**config.mk**
```make
export PLATFORM = asap7
export DESIGN_NAME = sram_write_scheduler
export DESIGN_NICKNAME = d
export VERILOG_FILES = /design/src/rtl/sram_write_scheduler.sv
export SDC_FILE = /design/constraint.sdc
export NUM_CORES = 1
export LEC_CHECK = 0
export ABC_AREA = 1
export CAP_MARGIN = 0
export CORE_MARGIN = 1
export CORE_UTILIZATION = 57
export CORNER = BC
export CTS_CLUSTER_SIZE = 30
export DETAILED_ROUTE_END_ITERATION = 7
export DONT_BUFFER_PORTS = 1
export PLACE_DENSITY = 0.78
export RECOVER_POWER = 50
export SETUP_SLACK_MARGIN = 5.0
export SLEW_MARGIN = 25
export SYNTH_ARGS = -nofsm -noshare
export SYNTH_HDL_FRONTEND = slang
export SYNTH_SLANG_ARGS = --single-unit
```
**constraint.sdc**
```tcl
# times in ps, capacitances in fF
create_clock -name Clk_In -period 260 [get_ports Clk_In]
set_input_delay 39 -clock Clk_In [delete_from_list [all_inputs] [get_ports Clk_In]]
set_output_delay 39 -clock Clk_In [all_outputs]
set_load 10 [all_outputs]
```
**src/rtl/sram_write_scheduler.sv**
```systemverilog
`default_nettype none
// ============================================================================
// Module      : sram_write_scheduler
// Description : Buffers write requests from two producers in per-channel
//               FIFOs and drives the two SRAM write ports from the FIFO
//               heads. Same-address pairs are split over two cycles
//               (A first, then B) so the SRAM never sees a write collision.
// Revision    : 1.0 - initial release
// ============================================================================
module sram_write_scheduler #(
   parameter int DATA_WIDTH = 32,
   parameter int ADDR_WIDTH = 8,
   parameter int FIFO_DEPTH = 4,
   parameter int CNT_WIDTH  = 16
) (
   input  logic                  Clk_In,
   input  logic                  Reset_In,
   input  logic                  Ch_A_Valid_In,
   output logic                  Ch_A_Ready_Out,
   input  logic [ADDR_WIDTH-1:0] Ch_A_Address_In,
   input  logic [DATA_WIDTH-1:0] Ch_A_Data_In,
   input  logic                  Ch_B_Valid_In,
   output logic                  Ch_B_Ready_Out,
   input  logic [ADDR_WIDTH-1:0] Ch_B_Address_In,
   input  logic [DATA_WIDTH-1:0] Ch_B_Data_In,
   output logic [DATA_WIDTH-1:0] Port_W_A_Data_Out,
   output logic [ADDR_WIDTH-1:0] Port_W_A_Address_Out,
   output logic                  Port_W_A_Write_Enable_Out,
   output logic [DATA_WIDTH-1:0] Port_W_B_Data_Out,
   output logic [ADDR_WIDTH-1:0] Port_W_B_Address_Out,
   output logic                  Port_W_B_Write_Enable_Out,
   output logic                  Idle_Out,
   output logic [CNT_WIDTH-1:0]  Collision_Count_Out
);

   // Pointer width is exact because the depth is a power of two, so the
   // pointers wrap modulo FIFO_DEPTH on their own.
   localparam int c_ptr_w = $clog2(FIFO_DEPTH);
   localparam int c_cnt_w = $clog2(FIFO_DEPTH) + 1;
   localparam logic [c_cnt_w-1:0]   c_full_cnt = c_cnt_w'(FIFO_DEPTH);
   localparam logic [CNT_WIDTH-1:0] c_cnt_max  = {CNT_WIDTH{1'b1}};

   // Collision state machine encoding
   localparam logic [0:0] c_ST_IDLE   = 1'b0;
   localparam logic [0:0] c_ST_HOLD_B = 1'b1;

   // Channel-indexed views of the two request interfaces (0 = A, 1 = B)
   logic [1:0]            w_in_valid;
   logic [ADDR_WIDTH-1:0] w_in_addr [2];
   logic [DATA_WIDTH-1:0] w_in_data [2];
   logic [1:0]            w_ready;
   logic [1:0]            w_push;
   logic [1:0]            w_pop;
   logic [1:0]            w_empty;
   logic [ADDR_WIDTH-1:0] w_head_addr [2];
   logic [DATA_WIDTH-1:0] w_head_data [2];

   logic [0:0]            r_state;
   logic [0:0]            w_state_nxt;
   logic                  w_collision;

   logic                  r_we_a;
   logic                  r_we_b;
   logic [ADDR_WIDTH-1:0] r_addr_a;
   logic [ADDR_WIDTH-1:0] r_addr_b;
   logic [DATA_WIDTH-1:0] r_data_a;
   logic [DATA_WIDTH-1:0] r_data_b;
   logic [CNT_WIDTH-1:0]  r_coll_cnt;

   assign w_in_valid   = {Ch_B_Valid_In, Ch_A_Valid_In};
   assign w_in_addr[0] = Ch_A_Address_In;
   assign w_in_addr[1] = Ch_B_Address_In;
   assign w_in_data[0] = Ch_A_Data_In;
   assign w_in_data[1] = Ch_B_Data_In;

   // --------------------------------------------------------------------
   // Per-channel FIFO
   // --------------------------------------------------------------------
   for (genvar ch = 0; ch < 2; ch++) begin : g_fifo
      logic [ADDR_WIDTH-1:0] r_mem_addr [FIFO_DEPTH];
      logic [DATA_WIDTH-1:0] r_mem_data [FIFO_DEPTH];
      logic [c_ptr_w-1:0]    r_wr_ptr;
      logic [c_ptr_w-1:0]    r_rd_ptr;
      logic [c_cnt_w-1:0]    r_count;

      // Ready is held low during reset so nothing is accepted while flushing
      assign w_ready[ch]     = !Reset_In && (r_count != c_full_cnt);
      assign w_push[ch]      = w_in_valid[ch] && w_ready[ch];
      assign w_empty[ch]     = (r_count == '0);
      assign w_head_addr[ch] = r_mem_addr[r_rd_ptr];
      assign w_head_data[ch] = r_mem_data[r_rd_ptr];

      // Storage array; contents are don't-care once the pointers are flushed
      always_ff @(posedge Clk_In) begin
         if (w_push[ch]) begin
            r_mem_addr[r_wr_ptr] <= w_in_addr[ch];
            r_mem_data[r_wr_ptr] <= w_in_data[ch];
         end
      end

      // Pointer and occupancy bookkeeping
      always_ff @(posedge Clk_In or posedge Reset_In) begin
         if (Reset_In) begin
            r_wr_ptr <= '0;
            r_rd_ptr <= '0;
            r_count  <= '0;
         end else begin
            if (w_push[ch]) begin
               r_wr_ptr <= r_wr_ptr + 1'b1;
            end
            if (w_pop[ch]) begin
               r_rd_ptr <= r_rd_ptr + 1'b1;
            end
            case ({w_push[ch], w_pop[ch]})
               2'b10:   r_count <= r_count + 1'b1;
               2'b01:   r_count <= r_count - 1'b1;
               default: r_count <= r_count;
            endcase
         end
      end
   end

   assign Ch_A_Ready_Out = w_ready[0];
   assign Ch_B_Ready_Out = w_ready[1];

   // --------------------------------------------------------------------
   // Issue decision: which heads pop this cycle and the next state
   // --------------------------------------------------------------------
   always_comb begin
      w_pop       = 2'b00;
      w_collision = 1'b0;
      w_state_nxt = r_state;
      case (r_state)
         c_ST_IDLE: begin
            if (!w_empty[0] && !w_empty[1] && (w_head_addr[0] == w_head_addr[1])) begin
               // Same address: A goes now, B is deferred one cycle so B's
               // data is the value the SRAM ends up holding.
               w_pop[0]    = 1'b1;
               w_collision = 1'b1;
               w_state_nxt = c_ST_HOLD_B;
            end else begin
               w_pop[0] = !w_empty[0];
               w_pop[1] = !w_empty[1];
            end
         end
         c_ST_HOLD_B: begin
            // The deferred B entry is still at the head of its FIFO; the
            // next A entry may join it only if it targets another address.
            w_pop[1]    = !w_empty[1];
            w_pop[0]    = !w_empty[0] && (w_head_addr[0] != w_head_addr[1]);
            w_state_nxt = c_ST_IDLE;
         end
         default: begin
            w_state_nxt = c_ST_IDLE;
         end
      endcase
   end

   // State register
   always_ff @(posedge Clk_In or posedge Reset_In) begin
      if (Reset_In) begin
         r_state <= c_ST_IDLE;
      end else begin
         r_state <= w_state_nxt;
      end
   end

   // Write port A output register; address/data hold while idle
   always_ff @(posedge Clk_In or posedge Reset_In) begin
      if (Reset_In) begin
         r_we_a   <= 1'b0;
         r_addr_a <= '0;
         r_data_a <= '0;
      end else begin
         r_we_a <= w_pop[0];
         if (w_pop[0]) begin
            r_addr_a <= w_head_addr[0];
            r_data_a <= w_head_data[0];
         end
      end
   end

   // Write port B output register; address/data hold while idle
   always_ff @(posedge Clk_In or posedge Reset_In) begin
      if (Reset_In) begin
         r_we_b   <= 1'b0;
         r_addr_b <= '0;
         r_data_b <= '0;
      end else begin
         r_we_b <= w_pop[1];
         if (w_pop[1]) begin
            r_addr_b <= w_head_addr[1];
            r_data_b <= w_head_data[1];
         end
      end
   end

   // Saturating count of same-address serialisations
   always_ff @(posedge Clk_In or posedge Reset_In) begin
      if (Reset_In) begin
         r_coll_cnt <= '0;
      end else if (w_collision && (r_coll_cnt != c_cnt_max)) begin
         r_coll_cnt <= r_coll_cnt + 1'b1;
      end
   end

   assign Port_W_A_Data_Out         = r_data_a;
   assign Port_W_A_Address_Out      = r_addr_a;
   assign Port_W_A_Write_Enable_Out = r_we_a;
   assign Port_W_B_Data_Out         = r_data_b;
   assign Port_W_B_Address_Out      = r_addr_b;
   assign Port_W_B_Write_Enable_Out = r_we_b;
   assign Collision_Count_Out       = r_coll_cnt;
   assign Idle_Out = w_empty[0] && w_empty[1] && !r_we_a && !r_we_b &&
                     (r_state == c_ST_IDLE);

endmodule
`default_nettype wire

```
==> results.md, run 1 <==
- Status: finished, violations left
- Failing checks: capacitance limit, slew limit, setup timing
- Setup CP Type: reg -> reg
- DR vias/cell: 7.28
- Power per cell area: 47,100 nW/µm²
- Crit path time final: 287 ps
- Crit-path max FO: 20
- Seq/Total Area, Yosys: 47.8%
- HP Class: in -> reg
- ANT nets after route: 0
- Setup WS post-layout: -27.2 ps
- Worst Path Arrival: 342 ps
- Die area: 593 µm²
- DRT M2 WL: 2.14 mm
- Num CTS Buffers: 23
- Fmax: 3480 MHz
- Largest net degree at the start of global routing: 66
- VDD IR max: 18.2 mV
- Commonest cells post-synth: AO21x1, DFFHQNx1, NOR2x1
- DR iter-0 viols: 365
- Boundary pin count: 185
- H-tree levels: 1
- Synth top area cells: DFFHQNx1, DFFASRHQNx1, AO21x1, NOR2x1, NAND2x1
- Tcrit/Tclk final: 110%
- Total power: 15.7 mW
- Syn Inst Count: 2,069
- Drt pass-1 iters: 4
- IO buf count: 0
- Seq cells post-synth: 433
- Slew headroom: -9.81%
- Yosys cell types: 36
- Core Rows: 82
- Ys Warns: 1
- Async set-reset flop share out of synthesis: 26.1%
- Die height: 24.3 µm
- CTS tree: done
- # nets final: 2,618
- First-pass GRT wire length: 9.29 mm
- Average cell area after synthesis: 0.138 µm²
- Final setup vio count: 141
- Total leakage power: 188 nW
- Mapped Area: 285 µm²
- DRC viols: 0
- Area leader, netlist: DFFHQNx1
- Clock sink count: 433
- WL M4: 657 µm
- Clock buffer depth: 3
- Top sig layer: M5
- Max cap viols: 1
- Synth top area share: 32.8%
- P&R area growth vs syn: 16.6%
- Most numerous cell in the Yosys netlist: AO21x1
- CP endpoint kind: flip-flop
- Wire per inst: 2.20 µm
- Die X: 24.3 µm
- Area of the core: 494 µm²
- Setup TNS: -2266 ps
- Final setup skew: 9.16 ps
- Share of post-route cells with drive strength above 1: 31.3%
- Routed vias: 19,800
- Ys flop type: DFFHQNx1
- Total gr overflow: 0
- Startpoint types: flip-flop
- RSZ-0062 raised after global routing: yes
- Diodes inserted: 0
- Placer Congestion: 0.547
- Placed wire-length estimate: 3.75 mm
- Hold Vio Cnt, Final: 0
- Tot GR Track Use: 11.9%
- CP Data Required Time: 314 ps
- R2R Setup Slk: -27 ps
- Root Buffer Master: BUFx8
- M3 WL: 3.04 mm
- Clock transition at the registers of the reported paths: 15 ps
- Vias in the first global route: 18,500
- Worst-Margin Slew: 351 ps
- Clk Latency, worst-skew pair: 73 ps
- Initial core utilization: 57.7%
- Final max-slew violation count: 49
- DRT Wirelength: 5.98 mm
==> metrics by stage <==
stage / util [%] / hold WS, ps / setup WS (ps) / area (µm²) / cells
CTS: 66.9 / 0.0396 / -22.9 / 330 / 2701
global placement: 59.8 / 38.2 / -21.1 / 295 / 2316
finish: 67.2 / 4.26 / -27.2 / 332 / 2714
global route: 67.2 / 0.653 / -35.8 / 332 / 2714
floorplan: - / 36.9 / -10.1 / 290 / 2181
detailed placement: 59.8 / 38.3 / -23.7 / 295 / 2316
==> final timing paths <==
check | depth (start not counted) | startpoint | end
setup / recovery | 13 | g_fifo[1].r_rd_ptr[1] | g_fifo[0].r_rd_ptr[1]
hold / removal | 4 | Ch_A_Address_In[1] | g_fifo[0].r_mem_addr[1][1]
setup reg to reg | 13 | g_fifo[1].r_rd_ptr[1] | g_fifo[0].r_rd_ptr[1]
hold reg to reg | 1 | Port_W_A_Data_Out[3] | Port_W_A_Data_Out[3]
max in group asynchronous | 4 | Reset_In | Port_W_B_Data_Out[27]
min in group asynchronous | 3 | Reset_In | Port_W_A_Data_Out[3]
==> flip-flops by register name, indices dropped and copies added, names as in the netlist <==
register	count
Port_W_A_Data_Out	32
g_fifo.r_wr_ptr	4
r_state	1
g_fifo.r_count	6
Port_W_A_Write_Enable_Out	1
Port_W_B_Address_Out	8
g_fifo.r_mem_addr	64
Collision_Count_Out	16
g_fifo.r_mem_data	256
Port_W_A_Address_Out	8
Port_W_B_Write_Enable_Out	1
Port_W_B_Data_Out	32
g_fifo.r_rd_ptr	4
==> per-layer routing <==
| metal | vias to the layer above | track usage, % |
|---|---|---|
| M2 | 10800 | 27.6 |
| M3 | 1269 | 25.8 |
| M7 | - | 0 |
| M5 | 0 | 1.80 |
| M1 | 7550 | - |
| M6 | 0 | 0 |
| M4 | 154 | 2.32 |
==> cells in the final DEF, fill, tap and decap left out, types with 3 or more instances in the layout <==
master,instances
AO21x1,463
BUFx2,356
DFFHQNx1,320
NOR2x1,253
NAND2x1,197
OA21x2,161
INVx1,140
DFFASRHQNx1,113
TIEHIx1,113
OAI21x1,99
BUFx3,76
BUFx6f,33
NOR2x2,31
XOR2x2,30
AND3x1,26
BUFx16f,21
OA211x2,16
NAND2x2,15
AOI21x1,11
AND2x2,11
NAND3x1,7
BUFx12f,7
INVx3,6
XNOR2x2,5
XNOR2x1,5
BUFx8,5
OR3x2,4
INVx2,4
BUFx4f,4
INVx4,3
BUFx12,3
==> power breakdown <==
group          internal, mW  leakage (nW)  switching [mW]
combinational          3.91           119            4.25
sequential             4.72          60.8           0.960
clock                 0.929          8.73           0.872
==> cells by family (layout without fill, tap and decap cells) <==
kind of cell / count (synthesis) / after routing / share of synthesized area (%)
compound gates: 751 / 751 / 25.2
xor+xnor: 41 / 41 / 2.34
buf+inv: 292 / 661 / 6.59
flops: 433 / 433 / 47.8
other cells: 1 / 113 / 0.0154
simple gates: 551 / 551 / 18.0
==> final cells by class <==
| class | count | area, µm² |
|---|---|---|
| Fill cell | 2366 | 162 |
| Sequential cell | 433 | 136 |
| Multi-Input combinational cell | 1343 | 131 |
| Timing Repair Buffer | 469 | 39.4 |
| Clock buffer | 36 | 8.66 |
| Inverter | 150 | 6.94 |
| Tie cell | 113 | 4.94 |
| Tap cell | 164 | 4.78 |
| Clock inverter | 5 | 0.437 |
| Timing Repair inverter | 1 | 0.0875 |
==> what timing repair did <==
item	CTS	global route
endpoints found under the setup margin	109	123
gates resized for setup	17	25
pin swaps	5	32
setup buffers	10	9
hold buffers	330	1
cloned	4	4
hold endpoints to repair	372	2
==> critical path, stage by stage (launching register included) <==
cell,delay (ps)
DFFASRHQNx1,47
BUFx6f,22
BUFx6f,18
OAI21x1,10
NOR2x1,9
NOR2x1,12
XNOR2x2,27
NAND2x1,11
NOR2x1,15
NAND2x2,14
AOI21x1,17
BUFx6f,25
NOR2x1,11
XOR2x2,24
Power figures use the tool's default switching activity.
==> run 2, diff against run 1 <==
- CORE_UTILIZATION: 57 -> 60
- PLACE_DENSITY: 0.78 -> unset
- PLACE_DENSITY_LB_ADDON: unset -> 0.12
- SETUP_SLACK_MARGIN: 5.0 -> 50.0
- clock period: 260 -> 270 ps (I/O delays scaled with it)
==> run 2 against run 1 <==
Non-clock buffer count is 22 higher; count of clock-buffer cells in the layout stayed put; the run ends with setup timing unresolved; global-route usage is 0.48 points higher; register-to-register slack better by 13 ps; utilization is 7.3 points higher; cell count is 0.74% higher.
==> results.md, run 2 (same netlist as run 1, synthesis figures left out) <==
- Status: finished, violations left
- Failing checks: setup timing
- Max incr delay on CP: 43 ps (-3 ps)
- Placer Congestion: 0.549 (+0.24%)
- DR iter-0 viols: 387 (+6.0%)
- Crit path time final: 284 ps (-2.88 ps)
- Initial core utilization: 60.7% (+3.1 points)
- Wire per inst: 2.30 µm (+4.5%)
- Worst Path Arrival: 345 ps (+4 ps)
- Placed insts: 2,313 (-0.13%)
- Placement Cell Area: 301 µm² (+1.9%)
- Root Buffer Master: BUFx8
- Slowest stage cell, crit path: DFFASRHQNx1
- RSZ-0062 raised after global routing: yes
- Clock sink count: 433 (unchanged)
- Commonest non-fill, non-tap cells in the layout: AO21x1, DFFHQNx1, BUFx2
- Setup WS pre-CTS: -19.6 ps (+4.05 ps)
- ANT nets after route: 0 (unchanged)
- First-pass GRT wire length: 9.24 mm (-0.56%)
- Boundary pin count: 185 (unchanged)
- Max reg flops: 256 (unchanged)
- Hold Vio Cnt, Final: 0 (unchanged)
- VDD IR max: 19.9 mV (+9.1%)
- Reg-to-Reg End: g_fifo[1].r_count[2]
- CP Data Required Time: 331 ps (+17 ps)
- Vias in the first global route: 18,200 (-1.4%)
- Clock buffer depth: 3 (unchanged)
- # nets final: 2,642 (+0.92%)
- Largest registers: g_fifo.r_mem_data x256, g_fifo.r_mem_addr x64
- R2R Setup Slk: -14 ps (+13 ps)
- Max cap viols: 0 (-1)
- R2R cell count: 16 (+3)
- HP Class: in -> reg
- Num CTS Buffers: 23 (unchanged)
- Worst-Margin Slew: 228 ps (-124 ps)
- Die height: 23.8 µm (-2.3%)
- Setup WS post-layout: -14.3 ps (+12.9 ps)
- Total leakage power: 217 nW (+15%)
- DR vias/cell: 7.29 (+0.15%)
- DRT Wirelength: 6.29 mm (+5.3%)
- Fin util: 74.6% (+7.3 points)
- Worst reg2reg startpoint: g_fifo[1].r_rd_ptr[1]
- Routed vias: 19,900 (+0.89%)
- Final hold slack: 3.02 ps (-1.23 ps)
- Crit-path max FO: 8 (-60%)
- Hold EP: g_fifo[1].r_mem_data[1][14]
- Crit path cell chain: BUFx3 -> INVx8 -> BUFx4f -> NOR2x1 -> NOR2x1 -> NOR2x2 -> BUFx3 -> XOR2x2 -> NOR2x1 -> NAND2x1 -> NOR2x1 -> AOI21x1 -> BUFx6f -> NAND3x1 -> NAND3x1 -> NAND2x1
- Power per cell area: 44,600 nW/µm² (-5.4%)
- Core Rows: 80 (-2.4%)
- Design Area, Final: 350 µm² (+5.3%)
- Crit-path most repeated cell: NOR2x1
- Slew headroom: 28.8% (+39 points)
- Post-Layout Cell Count: 2,734 (+0.74%)
- Area of the core: 469 µm² (-5.0%)
- Hold depth: 3 (-1)
- Setup TNS: -925 ps (+1341 ps)
- Placed wire-length estimate: 3.76 mm (+0.36%)
- Largest net degree at the start of global routing: 65 (-1.5%)
- Final max-slew violation count: 0 (-100%)
- CTS tree: done
- Total power: 15.6 mW (-0.41%)
- Fmax: 3520 MHz (+1.0%)
- Total gr overflow: 0 (unchanged)
- Share of post-route cells with drive strength above 1: 38.3% (+6.9 points)
- P&R area growth vs syn: 22.8%
- Tcrit/Tclk final: 105% (-5.2 points)
- Most common cell after layout, fill and taps aside: AO21x1
- Drt pass-1 iters: 4 (unchanged)
- Die X: 23.8 µm (-2.3%)
- Biggest register: g_fifo.r_mem_data
- Clk Latency, worst-skew pair: 72 ps (about the same)
- Final setup skew: 8.35 ps (-0.816 ps)
- IO buf count: 0 (unchanged)
- H-tree levels: 1 (unchanged)
- Die area: 566 µm² (-4.6%)
- Final setup vio count: 100 (-29%)
- CP endpoint kind: flip-flop
- Diodes inserted: 0 (unchanged)
- Startpoint types: flip-flop
- DRC viols: 0 (unchanged)
- Setup CP Type: reg -> reg
- Tot GR Track Use: 12.3% (+0.48 points)
- Worst Min Path Start: Ch_B_Data_In[14]
- Clock transition at the registers of the reported paths: 14 ps (about the same)
[run 2: cell type report]
class / count / area (µm²)
tap: 160 / 4.67
sequential: 433 / 136
fill: 2196 / 119
multi-input combinational: 1345 / 140
inverter: 150 / 7.01
tie: 113 / 4.94
clock buffer: 36 / 9.29
clock inverter: 5 / 0.481
timing repair inverter: 1 / 0.0583
timing repair buffer: 491 / 46.7
[run 2: power breakdown]
group | leakage (nW) | internal, mW | switching [mW]
combinational | 147 | 3.95 | 4.18
sequential | 60.8 | 4.55 | 1.08
clock | 9.50 | 0.973 | 0.858
total | 217 | 9.47 | 6.12
[run 2: worst max path at each step]
stage,cells after the start,slack [ps],start,endpoint
after floorplan,14,-0.09,g_fifo[1].r_rd_ptr[1],Port_W_B_Data_Out[0]
after global placement,12,-17,g_fifo[1].r_rd_ptr[1],g_fifo[0].r_rd_ptr[1]
after detailed placement,12,-20,g_fifo[1].r_rd_ptr[1],g_fifo[0].r_rd_ptr[1]
after CTS,14,-10,g_fifo[1].r_rd_ptr[1],g_fifo[0].r_rd_ptr[1]
after global routing,14,-22,g_fifo[0].r_rd_ptr[1],Port_W_B_Data_Out[20]
final,16,-14,g_fifo[1].r_rd_ptr[1],g_fifo[1].r_count[2]
[run 2: layer usage]
| layer | up-vias | track usage, % | wire (µm) |
|---|---|---|---|
| M6 | 0 | 0 | 0 |
| M2 | 10900 | 28.8 | 2200 |
| M7 | - | 0 | 0 |
| M1 | 7598 | - | - |
| M4 | 136 | 2.32 | 662 |
| M5 | 0 | 1.68 | 147 |
| M3 | 1260 | 27.1 | 3290 |
[run 2: worst max-delay path, delay by kind of cell (launching register included)]
| family | cells | cell delay (ps) |
|---|---|---|
| AOI/OAI and AO/OA | 1 | 20 |
| xor gates and xnor gates | 1 | 24 |
| buffers and inverters | 5 | 81 |
| DFF | 1 | 43 |
| and+or+nand+nor | 9 | 98 |
[run 2: repair_timing]
item | in CTS | in global routing
hold buffers | 280 | 3
gates resized for setup | 86 | 142
hold endpoints to repair | 360 | 8
gates cloned | 11 | 26
endpoints found under the setup margin | 359 | 353
pin swaps | 39 | 37
setup buffers | 25 | 35
==> run 3, diff against run 2 <==
- CELL_PAD_IN_SITES_DETAIL_PLACEMENT: unset -> 1
- CELL_PAD_IN_SITES_GLOBAL_PLACEMENT: unset -> 1
- CORE_UTILIZATION: 60 -> 51
==> run 3 against run 2 <==
The flow still finishes with violations (setup timing); utilization down 9.3 points; largest power group unchanged; clock power down 4%; critical endpoint is now g_fifo[1].r_rd_ptr[1]; global-route usage shrank 0.45 points; hold slack worse by 0.082 ps; cell count rose by 3.0%; sequential power rose by 0.7%; critical path depth shrank 1; non-clock buffer count grew 66; register-to-register slack worse by 10 ps; fmax is 3.5% lower; clock skew increased by 1.5 ps.
==> results.md, run 3 (same netlist as run 1, synthesis figures left out) <==
- Setup WS pre-CTS: -11.3 ps (+8.35 ps)
- Max cap viols: 0 (unchanged)
- Placed wire-length estimate: 4.01 mm (+6.7%)
- H-tree levels: 1 (unchanged)
- DR iter-0 viols: 285 (-26%)
- R2R cell count: 15 (-1)
- DRC viols: 0 (unchanged)
- Num CTS Buffers: 23 (unchanged)
- First-pass GRT wire length: 10.1 mm (+9.7%)
- Largest net degree at the start of global routing: 55 (-15%)
- Die height: 25.6 µm (+7.8%)
- Worst-Margin Slew: 169 ps (-58.5 ps)
- Final max-slew violation count: 0 (unchanged)
- Routed vias: 20,900 (+4.7%)
- Tcrit/Tclk final: 109% (+3.8 points)
- Placement Cell Area: 301 µm² (+0.16%)
- Power per cell area: 44,100 nW/µm² (-1.0%)
- Top delay family on crit path: buffers and inverters
- Biggest register: g_fifo.r_mem_data
- CP Data Required Time: 324 ps (-7 ps)
- IO buf count: 0 (unchanged)
- Crit path time final: 294 ps (+10.2 ps)
- DRT Wirelength: 7.59 mm (+21%)
- Die area: 657 µm² (+16%)
- Sequential group share of total power: 35.5% (-0.6 points)
- Switch share: 39.7% (+0.50 points)
- Crit-path max FO: 6 (-2)
- Root Buffer Master: BUFx8
- # nets final: 2,710 (+2.6%)
- Share of post-route cells with drive strength above 1: 40.5% (+2.3 points)
- Worst Path Arrival: 349 ps (+4 ps)
- Status: finished, violations left
- Wire per inst: 2.70 µm (+17%)
- Total leakage power: 235 nW (+8.2%)
- Crit path cell chain: BUFx3 -> INVx4 -> BUFx12f -> NOR2x2 -> NOR2x1 -> NOR2x1 -> BUFx3 -> XOR2x2 -> NOR2x1 -> NAND2x1 -> NOR2x1 -> AOI21x1 -> BUFx3 -> NAND2x1 -> XOR2x2
- Setup CP Type: reg -> reg
- Worst Min Path Start: Ch_A_Data_In[13]
- Diodes inserted: 0 (unchanged)
- VDD IR max: 11.4 mV (-43%)
- Sw Pwr: 6.35 mW (+3.8%)
- Tot GR Track Use: 11.9% (-0.45 points)
- ANT nets after route: 0 (unchanged)
- Most common cell after layout, fill and taps aside: AO21x1
- Max incr delay on CP: 44 ps (about the same)
- Slowest stage cell, crit path: DFFASRHQNx1
- Clock sink count: 433 (unchanged)
- WP depth: 15 (-1)
- Placer Congestion: 0.549 (about the same)
- Clock transition at the registers of the reported paths: 16 ps (+2 ps)
- Total gr overflow: 0 (unchanged)
- Post-Layout Cell Count: 2,816 (+3.0%)
- Crit-path most repeated cell: NOR2x1
- Worst reg2reg startpoint: g_fifo[0].r_rd_ptr[1]
- Reg-to-Reg End: g_fifo[1].r_rd_ptr[1]
- DR vias/cell: 7.41 (+1.7%)
- Pint: 9.63 mW (+1.7%)
- RSZ-0062 raised after global routing: yes
- P&R area growth vs syn: 27.2%
- HP Class: in -> reg
- Slew headroom: 47.1% (+18 points)
- Die X: 25.6 µm (+7.8%)
- Area of the core: 554 µm² (+18%)
- Hold EP: g_fifo[0].r_mem_data[3][13]
- CP endpoint kind: flip-flop
- Setup WS post-layout: -24.5 ps (-10.2 ps)
- Total power: 16.0 mW (+2.5%)
- Clock share of power: 11.0% (-0.7 points)
- Clock buffer depth: 3 (unchanged)
- Hold Vio Cnt, Final: 0 (unchanged)
- CP bufs+invs: 5 (unchanged)
- Combinational power share: 53.5% (+1.3 points)
- R2R Setup Slk: -24 ps (-10 ps)
- Final setup vio count: 105 (+5.0%)
- Commonest non-fill, non-tap cells in the layout: AO21x1, BUFx2, DFFHQNx1
- Final setup skew: 9.82 ps (+1.47 ps)
- Core Rows: 87 (+8.8%)
- Max reg flops: 256 (unchanged)
- FILL cells: 3,908 (+78%)
- Initial core utilization: 51.4% (-9.4 points)
- CTS tree: done
- Largest registers: g_fifo.r_mem_data x256, g_fifo.r_mem_addr x64
- Placed insts: 2,323 (+0.43%)
- Design Area, Final: 362 µm² (+3.6%)
- Hold depth: 4 (+1)
- Vias in the first global route: 19,100 (+4.9%)
- Startpoint types: flip-flop
- Fmax: 3400 MHz (-3.5%)
- Clk Latency, worst-skew pair: 75 ps (+3 ps)
- Drt pass-1 iters: 4 (unchanged)
- Boundary pin count: 185 (unchanged)
- Failing checks: setup timing
-- run 3: cell count changes in the layout (fill, tap and decap cells not counted), sizes merged --
cell	before	now
BUF	527	593
OR3	5	7
-- run 3: worst max-delay path by stage --
stage,start,end
after floorplan,g_fifo[1].r_rd_ptr[1],Port_W_B_Data_Out[0]
after global placement,g_fifo[0].r_rd_ptr[1],Collision_Count_Out[4]
after detailed placement,g_fifo[0].r_rd_ptr[1],Collision_Count_Out[8]
after CTS,g_fifo[0].r_rd_ptr[1],g_fifo[0].r_count[0]
after global routing,g_fifo[0].r_rd_ptr[1],g_fifo[1].r_count[2]
final,g_fifo[0].r_rd_ptr[1],g_fifo[1].r_rd_ptr[1]
-- run 3: metrics by stage --
stage,utilization [%],TNS [ps],hold WS (ps)
2_1_floorplan,-,-1.73,36.9
3_3_place_gp,54.4,-242,37.8
3_5_place_dp,54.4,-553,38.1
4_1_cts,61.2,-1012,0.0264
5_1_grt,65.3,-2673,1.56
6_report,65.3,-1711,2.94
-- run 3: final cells by class --
cell class                      instances  area [µm²]  area share, %
Sequential cell                       433         136           37.6
Inverter                              150        7.03           1.94
Clock buffer                           36        8.72           2.41
Timing Repair Buffer                  557        57.7           15.9
Clock inverter                          5       0.423          0.117
Tie cell                              113        4.94           1.36
Tap cell                              174        5.07           1.40
Timing Repair inverter                  1      0.0875         0.0242
Multi-Input combinational cell       1347         142           39.2
-- run 3: power groups by stage --
stage / registers [mW] / clock network, mW / logic (mW)
6_report: 5.67 / 1.76 / 8.55
5_1_grt: 5.73 / 1.83 / 8.84
4_1_cts: 5.56 / 1.76 / 7.88
3_5_place_dp: 5.64 / 0 / 7.39
3_3_place_gp: 5.61 / 0 / 7.30
2_1_floorplan: 5.53 / 0 / 6.79
-- run 3: layer usage --
layer	track usage, %	wire (µm)	vias up
M2	27.0	2690	11800
M1	-	-	7736
M7	0	0	-
M3	26.6	4120	1161
M4	1.88	624	158
M6	0	0	0
M5	1.76	162	0
-- run 3: repair_timing --
item / CTS / global route
setup endpoints to repair: 322 / 363
hold buffers: 286 / 8
gates cloned: 18 / 55
resized for setup: 63 / 263
pin swaps: 14 / 54
setup buffers: 26 / 59
hold endpoints to repair: 359 / 19
-- run 3: worst min-delay path: stages --
cell and delay [ps]:
BUFx2 11, BUFx2 13, AO21x1 13, BUFx2 12
